### src/rtl/mem_initiator.sv
`default_nettype none
// ============================================================================
// mem_initiator : sequences byte / 16-bit LE requests into single-byte memory
// cycles. Optional MEM_INITIATOR_PAGE_WRAP_EN adds the req_page_wrap input.
// Revision : 1.0
// ============================================================================
module mem_initiator #(
   parameter int ADDR_W     = 16,
   parameter int DATA_W     = 8,
   parameter int RD_LATENCY = 1
) (
   input  logic                clk,
   input  logic                resetn,
   input  logic                req_valid,
   output logic                req_ready,
   input  logic                req_write,
   input  logic                req_word,
   input  logic [ADDR_W-1:0]   req_addr,
   input  logic [2*DATA_W-1:0] req_wdata,
`ifdef MEM_INITIATOR_PAGE_WRAP_EN
   input  logic                req_page_wrap,
`endif
   output logic                rsp_valid,
   output logic [2*DATA_W-1:0] rsp_data,
   output logic                busy,
   output logic                mem_enable,
   output logic [ADDR_W-1:0]   mem_address,
   output logic                mem_wr_enable,
   output logic [DATA_W-1:0]   mem_wr_data,
   input  logic [DATA_W-1:0]   mem_rd_data
);

   localparam int               CNT_W       = 4;
   localparam logic [CNT_W-1:0] c_wait_init = CNT_W'(RD_LATENCY - 1);

   typedef enum logic [2:0] {
      S_IDLE     = 3'd0,
      S_ISSUE_LO = 3'd1,
      S_WAIT_LO  = 3'd2,
      S_ISSUE_HI = 3'd3,
      S_WAIT_HI  = 3'd4,
      S_RESP     = 3'd5
   } state_t;

   state_t                r_state;
   logic                  r_write;
   logic                  r_word;
   logic [ADDR_W-1:0]     r_addr_hi;
   logic [DATA_W-1:0]     r_wdata_hi;
   logic [CNT_W-1:0]      r_cnt;
   logic [DATA_W-1:0]     r_rd_lo;
   logic                  r_req_ready;
   logic                  r_busy;
   logic                  r_rsp_valid;
   logic [2*DATA_W-1:0]   r_rsp_data;
   logic                  r_mem_enable;
   logic [ADDR_W-1:0]     r_mem_address;
   logic                  r_mem_wr_enable;
   logic [DATA_W-1:0]     r_mem_wr_data;

   state_t                w_state_nxt;
   logic                  w_write_nxt;
   logic                  w_word_nxt;
   logic [ADDR_W-1:0]     w_addr_hi_nxt;
   logic [DATA_W-1:0]     w_wdata_hi_nxt;
   logic [CNT_W-1:0]      w_cnt_nxt;
   logic [DATA_W-1:0]     w_rd_lo_nxt;
   logic                  w_rsp_valid_nxt;
   logic [2*DATA_W-1:0]   w_rsp_data_nxt;
   logic                  w_mem_enable_nxt;
   logic [ADDR_W-1:0]     w_mem_address_nxt;
   logic                  w_mem_wr_enable_nxt;
   logic [DATA_W-1:0]     w_mem_wr_data_nxt;
   logic [ADDR_W-1:0]     w_addr_inc;

   // Address of the second byte; page wrap keeps the carry out of addr[ADDR_W-1:8].
   always_comb begin
      w_addr_inc = req_addr + ADDR_W'(1);
`ifdef MEM_INITIATOR_PAGE_WRAP_EN
      if (req_page_wrap) begin
         w_addr_inc = {req_addr[ADDR_W-1:8], req_addr[7:0] + 8'd1};
      end
`endif
   end

   always_comb begin
      w_state_nxt         = r_state;
      w_write_nxt         = r_write;
      w_word_nxt          = r_word;
      w_addr_hi_nxt       = r_addr_hi;
      w_wdata_hi_nxt      = r_wdata_hi;
      w_cnt_nxt           = r_cnt;
      w_rd_lo_nxt         = r_rd_lo;
      w_rsp_valid_nxt     = 1'b0;
      w_rsp_data_nxt      = r_rsp_data;
      w_mem_enable_nxt    = 1'b0;
      w_mem_address_nxt   = r_mem_address;
      w_mem_wr_enable_nxt = 1'b0;
      w_mem_wr_data_nxt   = r_mem_wr_data;

      case (r_state)
         S_IDLE: begin
            if (req_valid) begin
               w_state_nxt         = S_ISSUE_LO;
               w_write_nxt         = req_write;
               w_word_nxt          = req_word;
               w_addr_hi_nxt       = w_addr_inc;
               w_wdata_hi_nxt      = req_wdata[2*DATA_W-1:DATA_W];
               w_mem_enable_nxt    = 1'b1;
               w_mem_address_nxt   = req_addr;
               w_mem_wr_enable_nxt = req_write;
               if (req_write) begin
                  w_mem_wr_data_nxt = req_wdata[DATA_W-1:0];
               end
            end
         end

         S_ISSUE_LO: begin
            if (r_write) begin
               if (r_word) begin
                  w_state_nxt         = S_ISSUE_HI;
                  w_mem_enable_nxt    = 1'b1;
                  w_mem_address_nxt   = r_addr_hi;
                  w_mem_wr_enable_nxt = 1'b1;
                  w_mem_wr_data_nxt   = r_wdata_hi;
               end else begin
                  w_state_nxt     = S_RESP;
                  w_rsp_valid_nxt = 1'b1;
                  w_rsp_data_nxt  = '0;
               end
            end else begin
               w_state_nxt = S_WAIT_LO;
               w_cnt_nxt   = c_wait_init;
            end
         end

         S_WAIT_LO: begin
            if (r_cnt == '0) begin
               if (r_word) begin
                  w_state_nxt       = S_ISSUE_HI;
                  w_rd_lo_nxt       = mem_rd_data;
                  w_mem_enable_nxt  = 1'b1;
                  w_mem_address_nxt = r_addr_hi;
               end else begin
                  w_state_nxt     = S_RESP;
                  w_rsp_valid_nxt = 1'b1;
                  w_rsp_data_nxt  = {{DATA_W{1'b0}}, mem_rd_data};
               end
            end else begin
               w_cnt_nxt = r_cnt - CNT_W'(1);
            end
         end

         S_ISSUE_HI: begin
            if (r_write) begin
               w_state_nxt     = S_RESP;
               w_rsp_valid_nxt = 1'b1;
               w_rsp_data_nxt  = '0;
            end else begin
               w_state_nxt = S_WAIT_HI;
               w_cnt_nxt   = c_wait_init;
            end
         end

         S_WAIT_HI: begin
            if (r_cnt == '0) begin
               w_state_nxt     = S_RESP;
               w_rsp_valid_nxt = 1'b1;
               w_rsp_data_nxt  = {mem_rd_data, r_rd_lo};
            end else begin
               w_cnt_nxt = r_cnt - CNT_W'(1);
            end
         end

         S_RESP: begin
            w_state_nxt = S_IDLE;
         end

         default: begin
            w_state_nxt = S_IDLE;
         end
      endcase
   end

   // rsp_data only changes when a response is issued, so it holds between responses.
   always_ff @(posedge clk) begin
      if (!resetn) begin
         r_state         <= S_IDLE;
         r_write         <= 1'b0;
         r_word          <= 1'b0;
         r_addr_hi       <= '0;
         r_wdata_hi      <= '0;
         r_cnt           <= '0;
         r_rd_lo         <= '0;
         r_req_ready     <= 1'b1;
         r_busy          <= 1'b0;
         r_rsp_valid     <= 1'b0;
         r_rsp_data      <= '0;
         r_mem_enable    <= 1'b0;
         r_mem_address   <= '0;
         r_mem_wr_enable <= 1'b0;
         r_mem_wr_data   <= '0;
      end else begin
         r_state         <= w_state_nxt;
         r_write         <= w_write_nxt;
         r_word          <= w_word_nxt;
         r_addr_hi       <= w_addr_hi_nxt;
         r_wdata_hi      <= w_wdata_hi_nxt;
         r_cnt           <= w_cnt_nxt;
         r_rd_lo         <= w_rd_lo_nxt;
         r_req_ready     <= (w_state_nxt == S_IDLE);
         r_busy          <= (w_state_nxt != S_IDLE);
         r_rsp_valid     <= w_rsp_valid_nxt;
         r_rsp_data      <= w_rsp_data_nxt;
         r_mem_enable    <= w_mem_enable_nxt;
         r_mem_address   <= w_mem_address_nxt;
         r_mem_wr_enable <= w_mem_wr_enable_nxt;
         r_mem_wr_data   <= w_mem_wr_data_nxt;
      end
   end

   assign req_ready     = r_req_ready;
   assign busy          = r_busy;
   assign rsp_valid     = r_rsp_valid;
   assign rsp_data      = r_rsp_data;
   assign mem_enable    = r_mem_enable;
   assign mem_address   = r_mem_address;
   assign mem_wr_enable = r_mem_wr_enable;
   assign mem_wr_data   = r_mem_wr_data;

endmodule
`default_nettype wire

### config.mk
export PLATFORM = ihp-sg13g2
export DESIGN_NAME = mem_initiator
export DESIGN_NICKNAME = d
export VERILOG_FILES = /design/src/rtl/mem_initiator.sv
export SDC_FILE = /design/constraint.sdc
export NUM_CORES = 1
export LEC_CHECK = 0
export BUFFER_PORTS_ARGS = -buffer_cell sg13g2_buf_2
export CORE_MARGIN = 24
export CORE_UTILIZATION = 30
export DETAILED_ROUTE_END_ITERATION = 10
export PLACE_DENSITY = 0.46
export SYNTH_ARGS = -nofsm -noshare
export SYNTH_HDL_FRONTEND = slang
export SYNTH_SLANG_ARGS = --single-unit
### constraint.sdc
create_clock -name clk -period 1.9 [get_ports clk]
set_clock_uncertainty 0.05 [all_clocks]
set_input_delay 0.475 -clock clk [delete_from_list [all_inputs] [get_ports clk]]
set_output_delay 0.475 -clock clk [all_outputs]
set_load 0.01 [all_outputs]
Word-level counts from Yosys, hierarchy flattened

Cells that the tools add are included.

Register bits after elaboration: 86
Input port bits: 45
Output and inout port bits: 45
Word-level logic and storage cells: 88

Add/subtract/negate cells: 2
Equality and inequality tests: 15
Mux-type cells: 40
Reductions and logical operators: 16

Operators by type and width:

| cell                                           | count |
|---|---|
| two-way mux 16 bit                             | 10 |
| one-hot mux 16 bit (4 select lines)            | 1 |
| one-hot mux 16 bit (3 select lines)            | 1 |
| two-way mux 8 bit                              | 4 |
| inequality test 2 bit (second input constant)  | 11 |
| adder 16 x 1 -> 16 bit (second input constant) | 1 |
| one-hot mux 8 bit (2 select lines)             | 1 |
| two-way mux 3 bit                              | 5 |
| one-hot mux 3 bit (5 select lines)             | 1 |
| two-way mux 1 bit                              | 11 |
| two-way mux 4 bit                              | 2 |
| one-hot mux 4 bit (2 select lines)             | 1 |
| AND reduction 7 bit                            | 1 |
| == test 3 x 2 -> 1 bit (second input constant) | 2 |
| zero test 3 bit                                | 2 |
| AND reduction 3 bit                            | 2 |
| nonzero test 3 bit                             | 2 |
| AND reduction 5 bit                            | 1 |
| zero test 4 bit                                | 1 |
| one-hot mux 1 bit (4 select lines)             | 1 |
| AND reduction 4 bit                            | 1 |
| nonzero test 2 bit                             | 2 |
| nonzero test 4 bit                             | 1 |
| OR reduction 2 bit                             | 2 |
| 6 further kinds                                | 6 |

Depth between registers and ports, before layout

Depth after elaboration: 4
Gate-level depth with buffers: 8
Gate-level depth less buffers: 4

Least setup slack after synthesis

OpenSTA, ideal clock, no wires.

Kind: input to register
Start point: input req_addr[0]
End point: register r_addr_hi[15]
Library setup time: 124 ps
Data arrival time: 1234 ps
Data required time: 1726 ps
Slack: 492 ps
Cell stages on the path: 6
Buffers on the path: 2
Path through: buf_2 > nand3_1 > buf_2 > nor4_1 > and4_1 > nor4_1

Word-level cells in the longest chain between the ends: 1

RTL lines:

| what                   | line | source |
|---|---|---|
| from (decl)            | 18   | `input logic [ADDR_W-1:0] req_addr,` |
| adder 16 x 1 -> 16 bit | 78   | `w_addr_inc = req_addr + ADDR_W'(1);` |
| to (signal assigned)   | 207  | `r_addr_hi <= w_addr_hi_nxt;` |
| to (decl)              | 48   | `logic [ADDR_W-1:0] r_addr_hi;` |

No other way between the ends.
A chain may end at the register's enable or synchronous reset.

Final worst setup path

Start point: register r_state[2]
End point: register r_mem_enable (netlist: mem_enable)

Word-level cells in the longest chain between the ends: 2
Elaborated cells between the ends (all ways): 4
Those cells by class: 2 x eq/ne; 1 x mux; 1 x reduce/logical

RTL lines:

| what                                           | line | source |
|---|---|---|
| from (decl)                                    | 45   | `state_t r_state;` |
| from (signal assigned)                         | 204  | `r_state <= w_state_nxt;` |
| == test 3 x 2 -> 1 bit (tied with other cells) | 101  | `case (r_state)` |
| one-hot mux 1 bit (3 select lines) (*)         | 101  |  |
| to (signal assigned)                           | 215  | `r_mem_enable <= w_mem_enable_nxt;` |
| to (decl)                                      | 56   | `logic r_mem_enable;` |

Mark *: on every way between the ends. The rest lies on a longest branch, timed or not.

==> impl_metrics.json <==
{
  "status": "finished, violations left",
  "violations": "max-fanout violations",
  "cts_tree": "done",
  "wl_per_cell_um": 26.3,
  "setup_violations": 0,
  "hold_path_class": "reg -> reg",
  "grt_max_degree": 17,
  "antenna_found_initial": 0,
  "overflow": 0,
  "synth-compound-area-share_pct": 11.8,
  "drc": 0,
  "syn_to_final_growth_pct": 25.7,
  "ys_seq_elements": 86,
  "ctsHoldBuffers": 0,
  "synth_warnings": 1,
  "via_per_inst": 5.65,
  "final.min_clock_period_ps": 1530,
  "fmax_ghz": 0.654,
  "clock_latency_ps": 300,
  "ios": 90,
  "num_vias": 4060,
  "syn_area_per_cell_um2": 16.5,
  "nNetsFinal": 755,
  "clockBufferDepth": 2,
  "synthTopCellsByArea": "dfrbpq_1 (50%), mux2_1 (7.5%), a221oi_1 (4.5%)",
  "hold_viol_final": 0,
  "maxCapViolCount": 0,
  "synth_top_area_share_pct": 49.9,
  "synth_area_um2": 8440,
  "grtUsageTotal_pct": 5.63,
  "fp-row-count": 43,
  "place.port_buffers": 89,
  "nWellTaps": 0,
  "synthSimpleGateAreaFrac_pct": 20.2,
  "cts_setup_buffers": 0,
  "synthCells": 512,
  "dp_hpwl_um": 14800,
  "cts_max_level": 4,
  "final_core_util_pct": 38.9,
  "firstDrtPassIters": 4,
  "n_antenna_cell": 0,
  "antenna_left": 0,
  "core_region_area_um2": 27200,
  "worst-endpoint-required_ps": 2030,
  "totalWireLength_um": 18900,
  "die_w_um": 216,
  "globalplace.congestion": 0.512,
  "rsz0062_at_grt": "false",
  "drv_fanout": 1,
  "cts_sinks": 86,
  "crit_fanout": 8,
  "power.leakage_uw": 1.08,
  "critPathCaptureType": "register",
  "synthMuxAreaShare_pct": 7.53,
  "synth_comb_area_leader": "simple AND/OR/NAND/NOR gates",
  "synth_seq_area_share_pct": 49.9,
  "die_area_um2": 46500,
  "period_share_pct": 80.5,
  "slew_violations": 0,
  "dp_cells": 691,
  "synth_cell_type_count": 32,
  "vdd_ir_drop_max_mv": 13.4,
  "design_area_um2": 10600,
  "cts_buffers": 17,
  "drt_iter0_drc": 227,
  "initial_core_util_pct": 31.0,
  "worst_pin_slew_ps": 340,
  "grt_pass1_wl_um": 29500,
  "timing.slew.headroom_pct": 86.5,
  "layout_commonest_cell": "buf_2",
  "drive_gt1_share_pct": 15.9,
  "stdcell_count": 718,
  "synth-xor-area-share_pct": 2.07,
  "hold_ws_ps": 241,
  "grt_pass1_vias": 4391,
  "cp.arrival_ps": 1660,
  "yosysTopAreaCell": "dfrbpq_1",
  "cts_resized": 0,
  "ff2ff_setup_slack_ps": 370,
  "clk_pin_slew_ps": 30,
  "layout_common_cells": "buf_2 (93), dfrbpq_1 (86), tiehi (86), inv_1 (55), buf_1 (49)",
  "startpoint_type": "register",
  "placed_cell_area_um2": 9800,
  "worst-setup-path-type": "reg -> reg",
  "power_density_nw_per_um2": 509,
  "fp.dieH_um": 216,
  "fin_tns_setup_ps": 0,
  "root_buffer": "buf_8"
}
==> cell usage after synthesis (all sizes together) <==
cell	instances
a21o	1
a21oi	30
a221oi	26
a22oi	9
and2	19
and3	6
and4	4
buf	49
dfrbpq	86
inv	45
mux2	35
nand2	38
nand2b	4
nand3	21
nand4	8
nor2	41
nor2b	6
nor3	32
nor4	9
o21ai	26
or2	2
or3	1
or4	1
tiehi	1
xnor2	11
xor2	1
==> routing by layer <==
metal / GRT usage (%) / wire [um] / vias to the layer above
Metal1: - / - / 2153
Metal2: 13.8 / 10000 / 1857
Metal3: 9.10 / 8450 / 50
Metal4: 0.106 / 394 / 0
Metal5: 0 / 0 / -
==> worst paths after layout <==
path                            cells past startpoint    startpoint            to
worst max-delay path                                6    r_state[2]    mem_enable
worst min-delay path                                2  rsp_data[10]  rsp_data[10]
worst max register to register                      6    r_state[2]    mem_enable
worst min register to register                      2  rsp_data[10]  rsp_data[10]
==> report_power, final <==
group / internal (uW) / switching, uW / total [uW]
clock network: 1280 / 596 / 1870
registers: 2690 / 71.5 / 2760
logic: 327 / 434 / 762
total: 4300 / 1100 / 5400
==> cells by family (layout without fill, tap and decap cells) <==
group           count (synthesis)  after routing
compound gates                 92             92
xor+xnor                       12             12
buf+inv                        94            215
flops                          86             86
mux                            35             35
other cells                     1             86
simple gates                  192            192
==> worst max-delay path, stage by stage, from the launching register on <==
cell and delay (ps):
dfrbpq_1 250, nor2_2 130, buf_1 160, nand4_1 260, nand3_1 160, buf_1 210
and4_1 190
==> sequential cells by signal, summed over array words and instances (netlist names) <==
name and cells:
mem_wr_data 8, r_cnt 4, mem_enable 1, r_wdata_hi 8, r_write 1, r_state 3, rsp_valid 1, r_rd_lo 8
rsp_data 16, r_addr_hi 16, req_ready 1, busy 1, r_word 1, mem_address 16, mem_wr_enable 1
==> final cells by class <==
class                      count  area, um2
sequential                    86       4210
timing repair buffer         143       1210
clock buffer                  17        749
clock inverter                10       54.4
tie                           86        624
inverter                      45        245
fill                        1775      16600
multi-input combinational    331       3510
==> per-stage QoR <==
stage / worst slack [ps] / total power, uW
after floorplan: 492 / 3290
after global placement: 311 / 3550
after detailed placement: 287 / 3560
after CTS: 351 / 5460
after global routing: 239 / 5620
final: 371 / 5400
No activity file was read; power rests on OpenSTA's default activity.
